$ cat config.mk
export PLATFORM = ihp-sg13g2
export DESIGN_NAME = hdmi_frame_reader
export DESIGN_NICKNAME = d
export VERILOG_FILES = /design/src/rtl/hdmi_pkg.sv /design/src/rtl/hdmi_frame_reader_sfifo.sv /design/src/rtl/hdmi_frame_reader.sv
export SDC_FILE = /design/constraint.sdc
export NUM_CORES = 1
export LEC_CHECK = 0
export ABC_AREA = 1
export BUFFER_PORTS_ARGS = -buffer_cell sg13g2_buf_4
export CAP_MARGIN = 20
export CORE_MARGIN = 22
export CORE_UTILIZATION = 46
export CTS_CLUSTER_SIZE = 7
export DETAILED_ROUTE_END_ITERATION = 10
export PLACE_DENSITY = 0.75
export SLEW_MARGIN = 0
export SYNTH_ARGS = -nofsm -noshare
export SYNTH_HDL_FRONTEND = slang
export SYNTH_SLANG_ARGS = --single-unit
$ cat constraint.sdc
create_clock -name i_clk -period 6.01 [get_ports i_clk]
set_clock_uncertainty 0.1 [all_clocks]
set_input_delay 1.803 -clock i_clk [delete_from_list [all_inputs] [get_ports i_clk]]
set_output_delay 1.803 -clock i_clk [all_outputs]
set_load 0.01 [all_outputs]
$ cat src/rtl/hdmi_pkg.sv
// Shared types and pixel-word layout for the frame-buffer reader.
// FIFO entries carry the RGB pixel plus its line/frame markers.
package hdmi_pkg;

  typedef enum logic [1:0] {
    S_IDLE  = 2'd0,
    S_BUS   = 2'd1,
    S_DRAIN = 2'd2,
    S_NEXT  = 2'd3
  } state_t;

  localparam int PIX_W     = 24;
  localparam int HLAST_BIT = 24;
  localparam int VLAST_BIT = 25;
  localparam int ENTRY_W   = 26;

  function automatic logic [ENTRY_W-1:0] pix_entry(
    input logic             vlast,
    input logic             hlast,
    input logic [PIX_W-1:0] rgb
  );
    return {vlast, hlast, rgb};
  endfunction

endpackage

$ cat src/rtl/hdmi_frame_reader_sfifo.sv
// Synchronous FIFO, registered write, first-word-fall-through read.
// Flush empties it in one cycle and wins over a same-cycle write.
module sfifo #(
  parameter int W      = 26,
  parameter int LGFIFO = 5
) (
  input  logic              i_clk,
  input  logic              i_reset,
  input  logic              i_flush,
  input  logic              i_wr,
  input  logic [W-1:0]      i_data,
  input  logic              i_rd,
  output logic [W-1:0]      o_data,
  output logic              o_empty,
  output logic [LGFIFO:0]   o_fill
);

  localparam int DEPTH = 1 << LGFIFO;

  logic [W-1:0]        mem [DEPTH];
  logic [LGFIFO-1:0]   wr_ptr;
  logic [LGFIFO-1:0]   rd_ptr;
  logic                full;
  logic                do_wr;
  logic                do_rd;

  assign full    = o_fill[LGFIFO];
  assign o_empty = (o_fill == '0);
  assign do_rd   = i_rd && !o_empty;
  assign do_wr   = i_wr && (!full || do_rd);
  assign o_data  = mem[rd_ptr];

  always_ff @(posedge i_clk) begin
    if (do_wr && !i_flush)
      mem[wr_ptr] <= i_data;
  end

  always_ff @(posedge i_clk or posedge i_reset) begin
    if (i_reset) begin
      wr_ptr <= '0;
      rd_ptr <= '0;
      o_fill <= '0;
    end else if (i_flush) begin
      wr_ptr <= '0;
      rd_ptr <= '0;
      o_fill <= '0;
    end else begin
      if (do_wr)
        wr_ptr <= wr_ptr + 1'b1;
      if (do_rd)
        rd_ptr <= rd_ptr + 1'b1;
      o_fill <= o_fill
              + (LGFIFO+1)'(do_wr)
              - (LGFIFO+1)'(do_rd);
    end
  end

endmodule

$ cat src/rtl/hdmi_frame_reader.sv
// Wishbone frame-buffer reader: fetches lines of 32-bit pixels and
// streams them out with hlast/vlast markers through a credit-gated FIFO.
import hdmi_pkg::*;

module hdmi_frame_reader #(
  parameter int AW     = 30,
  parameter int LW     = 12,
  parameter int LGFIFO = 5
) (
  input  logic              i_clk,
  input  logic              i_reset,
  input  logic              i_en,
  input  logic [AW-1:0]     i_base_addr,
  input  logic [LW-1:0]     i_words_per_line,
  input  logic [LW-1:0]     i_npix,
  input  logic [LW-1:0]     i_nlines,
  output logic              o_wb_cyc,
  output logic              o_wb_stb,
  output logic              o_wb_we,
  output logic [AW-1:0]     o_wb_addr,
  output logic [3:0]        o_wb_sel,
  input  logic              i_wb_ack,
  input  logic              i_wb_stall,
  input  logic              i_wb_err,
  input  logic [31:0]       i_wb_data,
  output logic              o_pix_valid,
  input  logic              i_pix_ready,
  output logic [PIX_W-1:0]  o_pix_data,
  output logic              o_pix_hlast,
  output logic              o_pix_vlast,
  output logic              o_err
);

  localparam logic [LGFIFO+1:0] DEPTH =
    (LGFIFO+2)'(1) << LGFIFO;

  state_t              state;
  logic [AW-1:0]       line_addr;
  logic [AW-1:0]       next_line;
  logic [LW-1:0]       stride;
  logic [LW-1:0]       npix;
  logic [LW-1:0]       nlines;
  logic [LW-1:0]       reqs_left;
  logic [LW-1:0]       ack_cnt;
  logic [LW-1:0]       line_cnt;
  logic [LGFIFO:0]     outstanding;
  logic [LGFIFO:0]     out_next;
  logic [LGFIFO:0]     fill;
  logic [LGFIFO+1:0]   credit;
  logic                need_low;
  logic                cfg_ok;
  logic                accept;
  logic                ack;
  logic                bus_err;
  logic                hlast;
  logic                vlast;
  logic                last_line;
  logic                fifo_empty;
  logic [ENTRY_W-1:0]  wr_entry;
  logic [ENTRY_W-1:0]  rd_entry;
  logic                unused_bits;

  assign o_wb_we   = 1'b0;
  assign o_wb_sel  = 4'hf;
  assign o_wb_cyc  = (state == S_BUS) || (state == S_DRAIN);
  assign credit    = {1'b0, fill} + {1'b0, outstanding};
  assign o_wb_stb  = (state == S_BUS) && (reqs_left != '0)
                   && (credit < DEPTH);
  assign accept    = o_wb_stb && !i_wb_stall;
  assign bus_err   = o_wb_cyc && i_wb_err;
  assign ack       = o_wb_cyc && i_wb_ack && !i_wb_err;
  assign out_next  = outstanding
                   + (LGFIFO+1)'(accept)
                   - (LGFIFO+1)'(ack);
  assign cfg_ok    = i_en && (i_npix != '0) && (i_nlines != '0);
  assign last_line = (line_cnt == nlines - LW'(1));
  assign hlast     = (ack_cnt == npix - LW'(1));
  assign vlast     = hlast && last_line;
  assign next_line = line_addr + AW'(stride);
  assign wr_entry  = pix_entry(vlast, hlast, i_wb_data[PIX_W-1:0]);
  assign unused_bits = ^i_wb_data[31:PIX_W];

  always_ff @(posedge i_clk or posedge i_reset) begin
    if (i_reset) begin
      state       <= S_IDLE;
      line_addr   <= '0;
      o_wb_addr   <= '0;
      stride      <= '0;
      npix        <= '0;
      nlines      <= '0;
      reqs_left   <= '0;
      ack_cnt     <= '0;
      line_cnt    <= '0;
      outstanding <= '0;
      need_low    <= 1'b0;
      o_err       <= 1'b0;
    end else begin
      o_err <= 1'b0;
      if (ack)
        ack_cnt <= ack_cnt + LW'(1);
      if (bus_err) begin
        state       <= S_IDLE;
        outstanding <= '0;
        reqs_left   <= '0;
        o_err       <= 1'b1;
        need_low    <= 1'b1;
      end else begin
        unique case (state)
          S_IDLE: begin
            if (!i_en) begin
              need_low <= 1'b0;
            end else if (!need_low && cfg_ok) begin
              stride      <= i_words_per_line;
              npix        <= i_npix;
              nlines      <= i_nlines;
              line_addr   <= i_base_addr;
              o_wb_addr   <= i_base_addr;
              reqs_left   <= i_npix;
              ack_cnt     <= '0;
              line_cnt    <= '0;
              outstanding <= '0;
              state       <= S_BUS;
            end
          end
          S_BUS: begin
            outstanding <= out_next;
            if (accept) begin
              o_wb_addr <= o_wb_addr + AW'(1);
              reqs_left <= reqs_left - LW'(1);
              if (reqs_left == LW'(1))
                state <= S_DRAIN;
            end
          end
          S_DRAIN: begin
            outstanding <= out_next;
            if (out_next == '0)
              state <= S_NEXT;
          end
          S_NEXT: begin
            line_addr <= next_line;
            o_wb_addr <= next_line;
            ack_cnt   <= '0;
            if (!last_line) begin
              reqs_left <= npix;
              line_cnt  <= line_cnt + LW'(1);
              state     <= S_BUS;
            end else if (cfg_ok) begin
              // back-to-back frame: relatch and restart from base
              stride    <= i_words_per_line;
              npix      <= i_npix;
              nlines    <= i_nlines;
              line_addr <= i_base_addr;
              o_wb_addr <= i_base_addr;
              reqs_left <= i_npix;
              line_cnt  <= '0;
              state     <= S_BUS;
            end else begin
              state <= S_IDLE;
            end
          end
        endcase
      end
    end
  end

  sfifo #(
    .W      (ENTRY_W),
    .LGFIFO (LGFIFO)
  ) u_fifo (
    .i_clk   (i_clk),
    .i_reset (i_reset),
    .i_flush (bus_err),
    .i_wr    (ack),
    .i_data  (wr_entry),
    .i_rd    (i_pix_ready),
    .o_data  (rd_entry),
    .o_empty (fifo_empty),
    .o_fill  (fill)
  );

  assign o_pix_valid = !fifo_empty;
  assign o_pix_data  = rd_entry[PIX_W-1:0];
  assign o_pix_hlast = o_pix_valid && rd_entry[HLAST_BIT];
  assign o_pix_vlast = o_pix_valid && rd_entry[VLAST_BIT];

endmodule

==> results of run 1 <==
[per-stage QoR]
| step | util [%] | hold slack [ns] |
|---|---|---|
| 2_1_floorplan | - | 0.1657 |
| 3_3_place_gp | 51.13 | 0.1748 |
| 3_5_place_dp | 51.13 | 0.1787 |
| 4_1_cts | 56.11 | 0.1863 |
| 5_1_grt | 56.11 | 0.1909 |
| 6_report | 56.11 | 0.1838 |
[logic make-up (layout without fill, tap and decap cells)]
family	count (synthesis)	count (layout)	synth area share [%]
AOI/OAI and AO/OA	1699	1699	18.85
xor gates and xnor gates	78	78	1.307
buffers and inverters	824	1297	6.513
DFF	990	990	55.97
muxes	38	38	0.7958
other	2	837	0.01675
and+or+nand+nor	1815	1815	16.54
[power by group through the flow]
stage	Sequential (mW)	Clock (mW)	Combinational [mW]
after global routing	10.4	7.47	5.51
final	10.4	7.21	5.00
after CTS	10.4	7.20	4.95
after detailed placement	10.4	0	4.91
after floorplan	10.3	0	3.24
after global placement	10.4	0	4.82
[registers in the layout, summed over array words and instances (netlist names)]
register / count
u_fifo.mem: 832
line_addr: 30
o_wb_addr: 30
ack_cnt: 12
line_cnt: 12
nlines: 12
npix: 12
reqs_left: 12
stride: 12
outstanding: 6
u_fifo.o_fill: 6
u_fifo.rd_ptr: 5
u_fifo.wr_ptr: 5
state: 2
need_low: 1
o_err: 1
[cell usage in the layout (no fill, tap or decap), drive strengths merged]
cell type | Yosys | layout
nor2 | 159 | 159
mux2 | 38 | 38
tiehi | 1 | 836
xnor2 | 63 | 63
a221oi | 93 | 93
dfrbpq | 990 | 990
nand2 | 1153 | 1153
or2 | 1 | 1
nor4 | 16 | 16
tielo | 1 | 1
nor3 | 79 | 79
a22oi | 165 | 165
nand2b | 70 | 70
inv | 301 | 302
xor2 | 15 | 15
and2 | 16 | 16
a21oi | 355 | 355
nand4 | 19 | 19
nand3 | 215 | 215
and3 | 11 | 11
o21ai | 1052 | 1052
buf | 523 | 995
a21o | 34 | 34
nor2b | 70 | 70
or4 | 3 | 3
nand3b | 3 | 3
[routing by layer]
metal	part of all wire, %	GRT usage, %	vias to the layer above
Metal5	0.089	0	-
Metal4	5.6	0.3314	35
Metal3	44	17.68	1674
Metal2	50	26.92	19925
Metal1	-	-	20930
[how the worst max path moves through the flow]
| stage | to | start | cells past startpoint | slack [ns] |
|---|---|---|---|---|
| after global placement | o_pix_data[10] | u_fifo.rd_ptr[1]$_DFFE_PP0P_ | 13 | 1.33 |
| after CTS | o_pix_data[10] | u_fifo.rd_ptr[1]$_DFFE_PP0P_ | 13 | 0.75 |
| after global routing | o_pix_data[6] | u_fifo.rd_ptr[1]$_DFFE_PP0P_ | 14 | 0.52 |
| final | o_pix_data[10] | u_fifo.rd_ptr[1]$_DFFE_PP0P_ | 13 | 0.90 |
| after floorplan | ack_cnt[0]$_DFF_PP0_ | i_reset | 1 | 1.21 |
| after detailed placement | o_pix_data[10] | u_fifo.rd_ptr[1]$_DFFE_PP0P_ | 13 | 1.30 |
[final cells by class]
type | instances | share of cell area (%)
flip-flops and latches | 990 | 46.23
inverters | 301 | 1.567
clock inverters | 1 | 0.01038
tie cells | 837 | 5.790
repair buffers | 790 | 6.568
clock buffers | 205 | 8.863
multi-input cells | 3630 | 30.97
[critical path, cell delays in order (launching register included)]
cell and delay (ns):
dfrbpq_1 0.26, buf_1 0.24, buf_1 0.22, nor2_1 0.16, buf_1 0.31, buf_1 0.30
buf_1 0.23, buf_1 0.25, buf_1 0.20, a21oi_1 0.09, a221oi_1 0.17, nor2_1 0.07
a22oi_1 0.15, buf_4 0.14
==> flow_summary.toml, run 1 <==
[final_layout]
multiInputGateArea_um2 = 32490
ff_latch_area_um2 = 48500
finalInstanceArea_um2 = 104900
fin_cells = 6754
n_fill_cell = 9824
layout.nets = 6846
n_antenna_cell = 0
layout-drive-gt1-share_pct = 5.848
syn_to_final_growth_pct = 21.08

[timing]
hold_violations = 0
max_slew_margin_pct = 78.14
tightest_slew_ns = 0.5481
period_share_pct = 84.94
setup_tns_ns = 0
fmax_ghz = 0.1959
drv_slew = 0
drv_fanout = 1
setup_slack_ns = 0.9050
timing.final.crit_period_ns = 5.105
setup_violations = 0
rsz0062_at_grt = "no"

[place]
gp_congestion = 0.5031
hpwl_um = 146900
io_buffers = 156
pre_cts_slack_ns = 1.296
dp_cells = 6548
place_area_um2 = 95600

[cts]
cts_root_buf = "buf_16"
ctsHoldBuffers = 0
htree_levels = 5
clk_latency_ns = 0.41
postCtsSetupRepairBufs = 0
cts_resized = 0
cts.reportedPaths.clkPinSlew_ns = 0.02
clock_sinks = 990
cts_tree = "done"
cts_made_buffers = 191
cts.path.max_buffers = 4

[outcome]
outcome = "finished with violations"
violations = "fanout limit"

[yosys]
yosysTopAreaCell = "dfrbpq_1"
ys_seq_area_share_pct = 55.97
yosysMostFrequentCell = "nand2_1"
yosysWarnings = 1
synth_area_per_cell_um2 = 15.91
synth_area_leaders = "dfrbpq_1 56%, o21ai_1 11%, nand2_1 9.6%, buf_1 4.1%, a21oi_1 3.7%"
synth_common_cells = "1147 x nand2_1, 1052 x o21ai_1, 990 x dfrbpq_1"
netlist_instances = 5446
synth_area_um2 = 86650
synth_cell_types = 37
synth_top_area_share_pct = 55.97
ys_ff_latch = 990
synth_flop_cell = "dfrbpq_1"

[route]
dr.pass1.iters = 5
drt-total-wl_um = 199600
vias = 42564
drc_errors = 0
wl_metal2_um = 100300
wl_per_cell_um = 29.56
viasPerCell = 6.302
antenna_left = 0
wl_metal3_um = 88080
wl_metal4_um = 11090
drt_iter0_drc = 2977

[setup_path]
required_ns = 4.11
r2r_slack_ns = 2.52
arrival_ns = 3.20
r2r_end = "u_fifo.mem[0][16]$_DFFE_PP_"
endpoint_kind = "primary output"
critPathKind = "reg2out"
r2r-start = "state[0]$_DFFE_PP0P_"
crit_fanout = 8
start_kind = "register"
reg2regPathDepth = 14

[floorplanning]
die_area_um2 = 228500
die_height_um = 478.0
rows = 114
io_pins = 170
tap_cells = 0
start_util_pct = 46.34
coreArea_um2 = 187000
die_w_um = 478.0

[pwr]
p_switching_mw = 5.821
clkPwrFrac_pct = 31.9
sw_frac_of_total_pct = 25.78
peakVddDrop_uv = 8231
finalPower_mw = 22.58
pwr-share-seq_pct = 46.0
p_per_area_nw_per_um2 = 215.3
pwr-share-comb_pct = 22.1
internal-power_mw = 16.76
power.leakage_nw = 5786

[grt]
grt_overflow = 0
grt_pass1_vias = 41205
grt_max_degree = 17
grt_usage_pct = 11.01
antenna_found_initial = 0
grt_pass1_wl_um = 299600

[min_path]
whs_endpoint = "u_fifo.mem[12][19]$_DFFE_PP_"
hold_start = "u_fifo.mem[12][19]$_DFFE_PP_"
min_path_type = "reg2reg"
holdPathStages = 2

[run]
maxCapViolCount = 0
No activity file was read; power rests on OpenSTA's default activity.
==> run 2, diff against run 1 <==
Settings changed: ABC_AREA 1 to 0.
Clock period 6.01 ns to 5.1 ns, I/O delays scaled along.
==> flow_summary.toml, run 2 <==
[timing]
setup_tns_ns = 0
setup_slack_ns = 0.9836
setup_violations = 0
hold_violations = 0
rsz0062_at_grt = "no"
max_slew_margin_pct = 71.02
fmax_ghz = 0.2429
period_share_pct = 80.71
drv_fanout = 1
timing.final.crit_period_ns = 4.116
drv_slew = 0
tightest_slew_ns = 0.7265

[cts]
cts.path.max_buffers = 4
cts_made_buffers = 191
cts_root_buf = "buf_16"
postCtsSetupRepairBufs = 0
cts_tree = "done"
htree_levels = 5
cts_resized = 0
ctsHoldBuffers = 0
cts.reportedPaths.clkPinSlew_ns = 0.02
clk_latency_ns = 0.41
clock_sinks = 990

[final_layout]
finalInstanceArea_um2 = 104800
multiInputGateArea_um2 = 35250
layout-drive-gt1-share_pct = 8.439
layout.nets = 4902
ff_latch_area_um2 = 48500
n_fill_cell = 9287
largest_register = "u_fifo.mem"
syn_to_final_growth_pct = 18.23
reg.largest.list = "u_fifo.mem: 832 flops, line_addr: 30 flops, o_wb_addr: 30 flops"
layout.cells.most_common = "dfrbpq_1"
n_antenna_cell = 0
final_cell_mix = "990 x dfrbpq_1, 865 x mux2_1, 836 x tiehi, 394 x buf_1, 248 x mux4_1"
largest_reg_flops = 832
final_core_util_pct = 54.95

[grt]
grt_usage_pct = 9.191
grt_max_degree = 17
grt_pass1_wl_um = 251200
antenna_found_initial = 0
grt_pass1_vias = 32076
grt_overflow = 0

[place]
gp_congestion = 0.5258
hpwl_um = 123900
pre_cts_slack_ns = 0.8341
place_area_um2 = 95460
io_buffers = 156

[route]
drt_iter0_drc = 1427
wl_metal3_um = 76550
vias = 30053
viasPerCell = 6.247
drt-total-wl_um = 168800
wl_per_cell_um = 35.09
drc_errors = 0
dr.pass1.iters = 5
wl_metal4_um = 2589
wl_metal2_um = 89620
antenna_left = 0

[yosys]
synth_common_cells = "990 x dfrbpq_1, 865 x mux2_1, 308 x buf_1"
synth_area_per_cell_um2 = 24.08
yosysTopAreaCell = "dfrbpq_1"
synth_area_leaders = "dfrbpq_1 55%, mux2_1 18%, mux4_1 11%, buf_1 2.5%, o21ai_1 2.2%"
ys_ff_latch = 990
synth_area_um2 = 88630
ys_seq_area_share_pct = 54.72
yosysWarnings = 1
synth_top_area_share_pct = 54.72
netlist_instances = 3681
synth_flop_cell = "dfrbpq_1"
yosysMostFrequentCell = "dfrbpq_1"
synth_cell_types = 38

[setup_path]
required_ns = 3.47
crit_path_end = "o_pix_data[15]"
setup.worst_path.start = "u_fifo.rd_ptr[1]$_DFFE_PP0P_"
r2r_slack_ns = 1.71
arrival_ns = 2.49
crit_fanout = 8
r2r_end = "u_fifo.mem[6][2]$_DFFE_PP_"
critPathKind = "reg2out"
endpoint_kind = "primary output"
r2r-start = "state[1]$_DFFE_PP0P_"
reg2regPathDepth = 11
start_kind = "register"

[floorplanning]
io_pins = 170
die_w_um = 482.9
start_util_pct = 46.47
die_area_um2 = 233200
rows = 115
coreArea_um2 = 190700
die_height_um = 482.9
tap_cells = 0

[outcome]
outcome = "finished with violations"
violations = "fanout limit"

[pwr]
p_switching_mw = 5.393
power.leakage_nw = 6172
pwr-share-comb_pct = 20.5
peakVddDrop_uv = 11260
sw_frac_of_total_pct = 20.80
pwr-share-seq_pct = 46.9
p_per_area_nw_per_um2 = 247.4
internal-power_mw = 20.53
clkPwrFrac_pct = 32.6

[min_path]
min_path_type = "reg2reg"

[run]
maxCapViolCount = 0
-- run 2: cell type report --
cell class / instances / share of cell area [%]
tie cells: 837 / 5.797
multi-input cells: 2158 / 33.64
clock buffers: 206 / 8.896
repair buffers: 579 / 5.175
inverters: 40 / 0.2078
flip-flops and latches: 990 / 46.28
clock inverters: 1 / 0.005194
-- run 2: how the worst min path moves through the flow --
stage | from | endpoint | slack, ns | cells past startpoint
after floorplan | u_fifo.mem[10][25]$_DFFE_PP_ | u_fifo.mem[10][25]$_DFFE_PP_ | 0.16 | 2
after global placement | u_fifo.mem[6][25]$_DFFE_PP_ | u_fifo.mem[6][25]$_DFFE_PP_ | 0.17 | 2
after detailed placement | u_fifo.mem[13][25]$_DFFE_PP_ | u_fifo.mem[13][25]$_DFFE_PP_ | 0.18 | 2
after CTS | u_fifo.mem[13][25]$_DFFE_PP_ | u_fifo.mem[13][25]$_DFFE_PP_ | 0.18 | 2
after global routing | u_fifo.mem[26][24]$_DFFE_PP_ | u_fifo.mem[26][24]$_DFFE_PP_ | 0.19 | 2
final | u_fifo.mem[6][25]$_DFFE_PP_ | u_fifo.mem[6][25]$_DFFE_PP_ | 0.18 | 2
-- run 2: power groups by stage --
stage	sequential, mW	clock, mW	combinational, mW
2_1_floorplan	11.9	0	4.44
3_3_place_gp	12.2	0	5.25
3_5_place_dp	12.2	0	5.31
4_1_cts	12.2	8.47	5.34
5_1_grt	12.2	8.77	5.72
6_report	12.2	8.45	5.32
-- run 2: metrics by stage --
| stage | hold WS (ns) | total power, mW | std cells |
|---|---|---|---|
| 4_1_cts | 0.1826 | 25.96 | 4811 |
| 3_5_place_dp | 0.1755 | 17.53 | 4604 |
| 3_3_place_gp | 0.1709 | 17.45 | 4604 |
| 5_1_grt | 0.1872 | 26.72 | 4811 |
| 2_1_floorplan | 0.1622 | 16.38 | 4516 |
| 6_report | 0.1795 | 25.93 | 4811 |
-- run 2: worst max-delay path, cell delays in order, from the launching register on --
cell and delay (ns):
dfrbpq_1 0.37, buf_8 0.18, buf_1 0.22, buf_1 0.34, buf_1 0.26, mux4_1 0.28, mux4_1 0.18, mux2_1 0.15
buf_4 0.09
-- run 2: kinds of logic after synthesis --
family | count (synthesis) | synth area share [%]
muxes | 1113 | 28.37
other | 2 | 0.01638
xor gates and xnor gates | 91 | 1.490
buffers and inverters | 531 | 5.495
DFF | 990 | 54.72
and+or+nand+nor | 584 | 5.765
AOI/OAI and AO/OA | 370 | 4.141
-- run 2: metal layers --
layer	vias up	global-route usage (%)	part of all wire [%]
Metal1	15620	-	-
Metal2	14021	22.24	53
Metal3	408	15.12	45
Metal4	4	0.05674	1.5
Metal5	-	0	0.023
==> run 3, diff against run 2 <==
Clock period 5.1 ns to 3.8 ns, I/O delays scaled along.
==> flow_summary.toml, run 3 (synthesis gave the netlist of run 2 again) <==
[outcome]
outcome = "finished with violations"
violations = "fanout limit"

[cts]
cts.reportedPaths.clkPinSlew_ns = 0.02
clock_sinks = 990
cts_made_buffers = 191
ctsHoldBuffers = 0
clk_latency_ns = 0.43
cts_root_buf = "buf_16"
cts_tree = "done"
postCtsSetupRepairBufs = 0
htree_levels = 5
cts_resized = 0
cts.path.max_buffers = 4

[grt]
grt_overflow = 0
grt_pass1_vias = 32241
antenna_found_initial = 0
grt_max_degree = 17
grt_usage_pct = 9.330
grt_pass1_wl_um = 254100

[pwr]
power.leakage_nw = 6147
peakVddDrop_uv = 13110
finalPower_mw = 34.85
p_per_area_nw_per_um2 = 331.1

[timing]
hold_violations = 0
setup_violations = 0
tightest_slew_ns = 0.6468
setup_tns_ns = 0
drv_slew = 0
fmax_ghz = 0.2830
drv_fanout = 1
rsz0062_at_grt = "no"
max_slew_margin_pct = 74.20
whs_ns = 0.1816
period_share_pct = 93.00
timing.final.crit_period_ns = 3.534

[setup_path]
reg2regPathDepth = 11
endpoint_kind = "primary output"
arrival_ns = 2.29
crit_path_end = "o_pix_data[20]"
r2r_end = "nlines[2]$_DFFE_PP0P_"
slowest_delay_ns = 0.47
critical_path.slowest_cell = "inv_1"
start_kind = "register"
setup.worst_path.start = "u_fifo.rd_ptr[3]$_DFFE_PP0P_"
required_ns = 2.56
r2r_slack_ns = 0.94
r2r-start = "nlines[0]$_DFFE_PP0P_"
path_cells = "inv_1, buf_1, mux4_1, mux2_1, buf_4"
crit_fanout = 8
critPathKind = "reg2out"

[route]
wl_per_cell_um = 35.58
drt-total-wl_um = 172100
viasPerCell = 6.331
drt_iter0_drc = 1655
vias = 30616
antenna_left = 0
drc_errors = 0
dr.pass1.iters = 5

[final_layout]
final_cell_mix = "990 x dfrbpq_1, 865 x mux2_1, 836 x tiehi, 360 x buf_1, 248 x mux4_1"
reg.largest.list = "u_fifo.mem: 832 flops, line_addr: 30 flops, o_wb_addr: 30 flops"
largest_reg_flops = 832
n_fill_cell = 9314
layout.nets = 4928
n_antenna_cell = 0
layout-drive-gt1-share_pct = 9.657
layout.cells.most_common = "dfrbpq_1"
largest_register = "u_fifo.mem"
syn_to_final_growth_pct = 18.75

[min_path]
hold_start = "u_fifo.mem[28][24]$_DFFE_PP_"
min_path_type = "reg2reg"

[run]
maxCapViolCount = 0

[place]
io_buffers = 156
hpwl_um = 126000
gp_congestion = 0.5281

[floorplanning]
start_util_pct = 46.47
die_area_um2 = 233200
tap_cells = 0
die_w_um = 482.9
io_pins = 170
die_height_um = 482.9
coreArea_um2 = 190700
rows = 115
run 3: cell types whose count changed in the layout (fill, tap and decap cells not counted):
cell / delta
buf_8: +7
buf_4: +12
buf_2: +40
inv_2: +1
inv_4: +1
buf_1: -34
inv_1: -2
run 3: worst min-delay path by stage:
stage / to / slack [ns] / depth (start not counted)
floorplan: u_fifo.mem[10][25]$_DFFE_PP_ / 0.16 / 2
detailed placement: u_fifo.mem[28][25]$_DFFE_PP_ / 0.18 / 2
global route: o_wb_addr[24]$_DFFE_PP0P_ / 0.19 / 2
global placement: u_fifo.mem[5][24]$_DFFE_PP_ / 0.17 / 2
CTS: u_fifo.mem[28][25]$_DFFE_PP_ / 0.18 / 2
finish: u_fifo.mem[28][24]$_DFFE_PP_ / 0.18 / 2
run 3: final cells by class:
cell class                 count  area (um^2)  area share, %
clock buffer                 205         9299          8.835
clock inverter                 1        10.89        0.01034
inverter                      40        219.5         0.2086
multi-input combinational   2158        35250          33.49
sequential                   990        48500          46.08
tie                          837         6075          5.771
timing repair buffer         605         5902          5.608
run 3: critical path: cells and delay by family, from the launching register on:
kind                   cells  cell delay, ns
buffers and inverters      3            1.03
multiplexers               2            0.51
flip-flops                 1            0.34
run 3: metal layers:
metal   share of wire, %  routed length, um  GRT usage (%)  vias to the layer above
Metal2                52              89760          22.38                    14391
Metal5             0.015                 25              0                        -
Metal3                45              78210          15.41                      532
Metal1                 -                  -              -                    15688
Metal4               2.4               4058         0.1826                        5
run 3: report_power, final:
part / internal (mW) / switching (mW)
Sequential: 15.6 / 0.663
Combinational: 4.09 / 3.12
Clock: 7.84 / 3.49
Total: 27.6 / 7.28
run 3: stage by stage:
step	utilization, %	cell area [um^2]	setup WS [ns]	cells
after detailed placement	50.31	95940	0.4136	4630
final	55.19	105300	0.2659	4836
after floorplan	-	94690	0.9550	4516
after CTS	55.19	105300	0.1874	4836
after global routing	55.19	105300	0.1083	4836
after global placement	50.31	95940	0.4577	4630
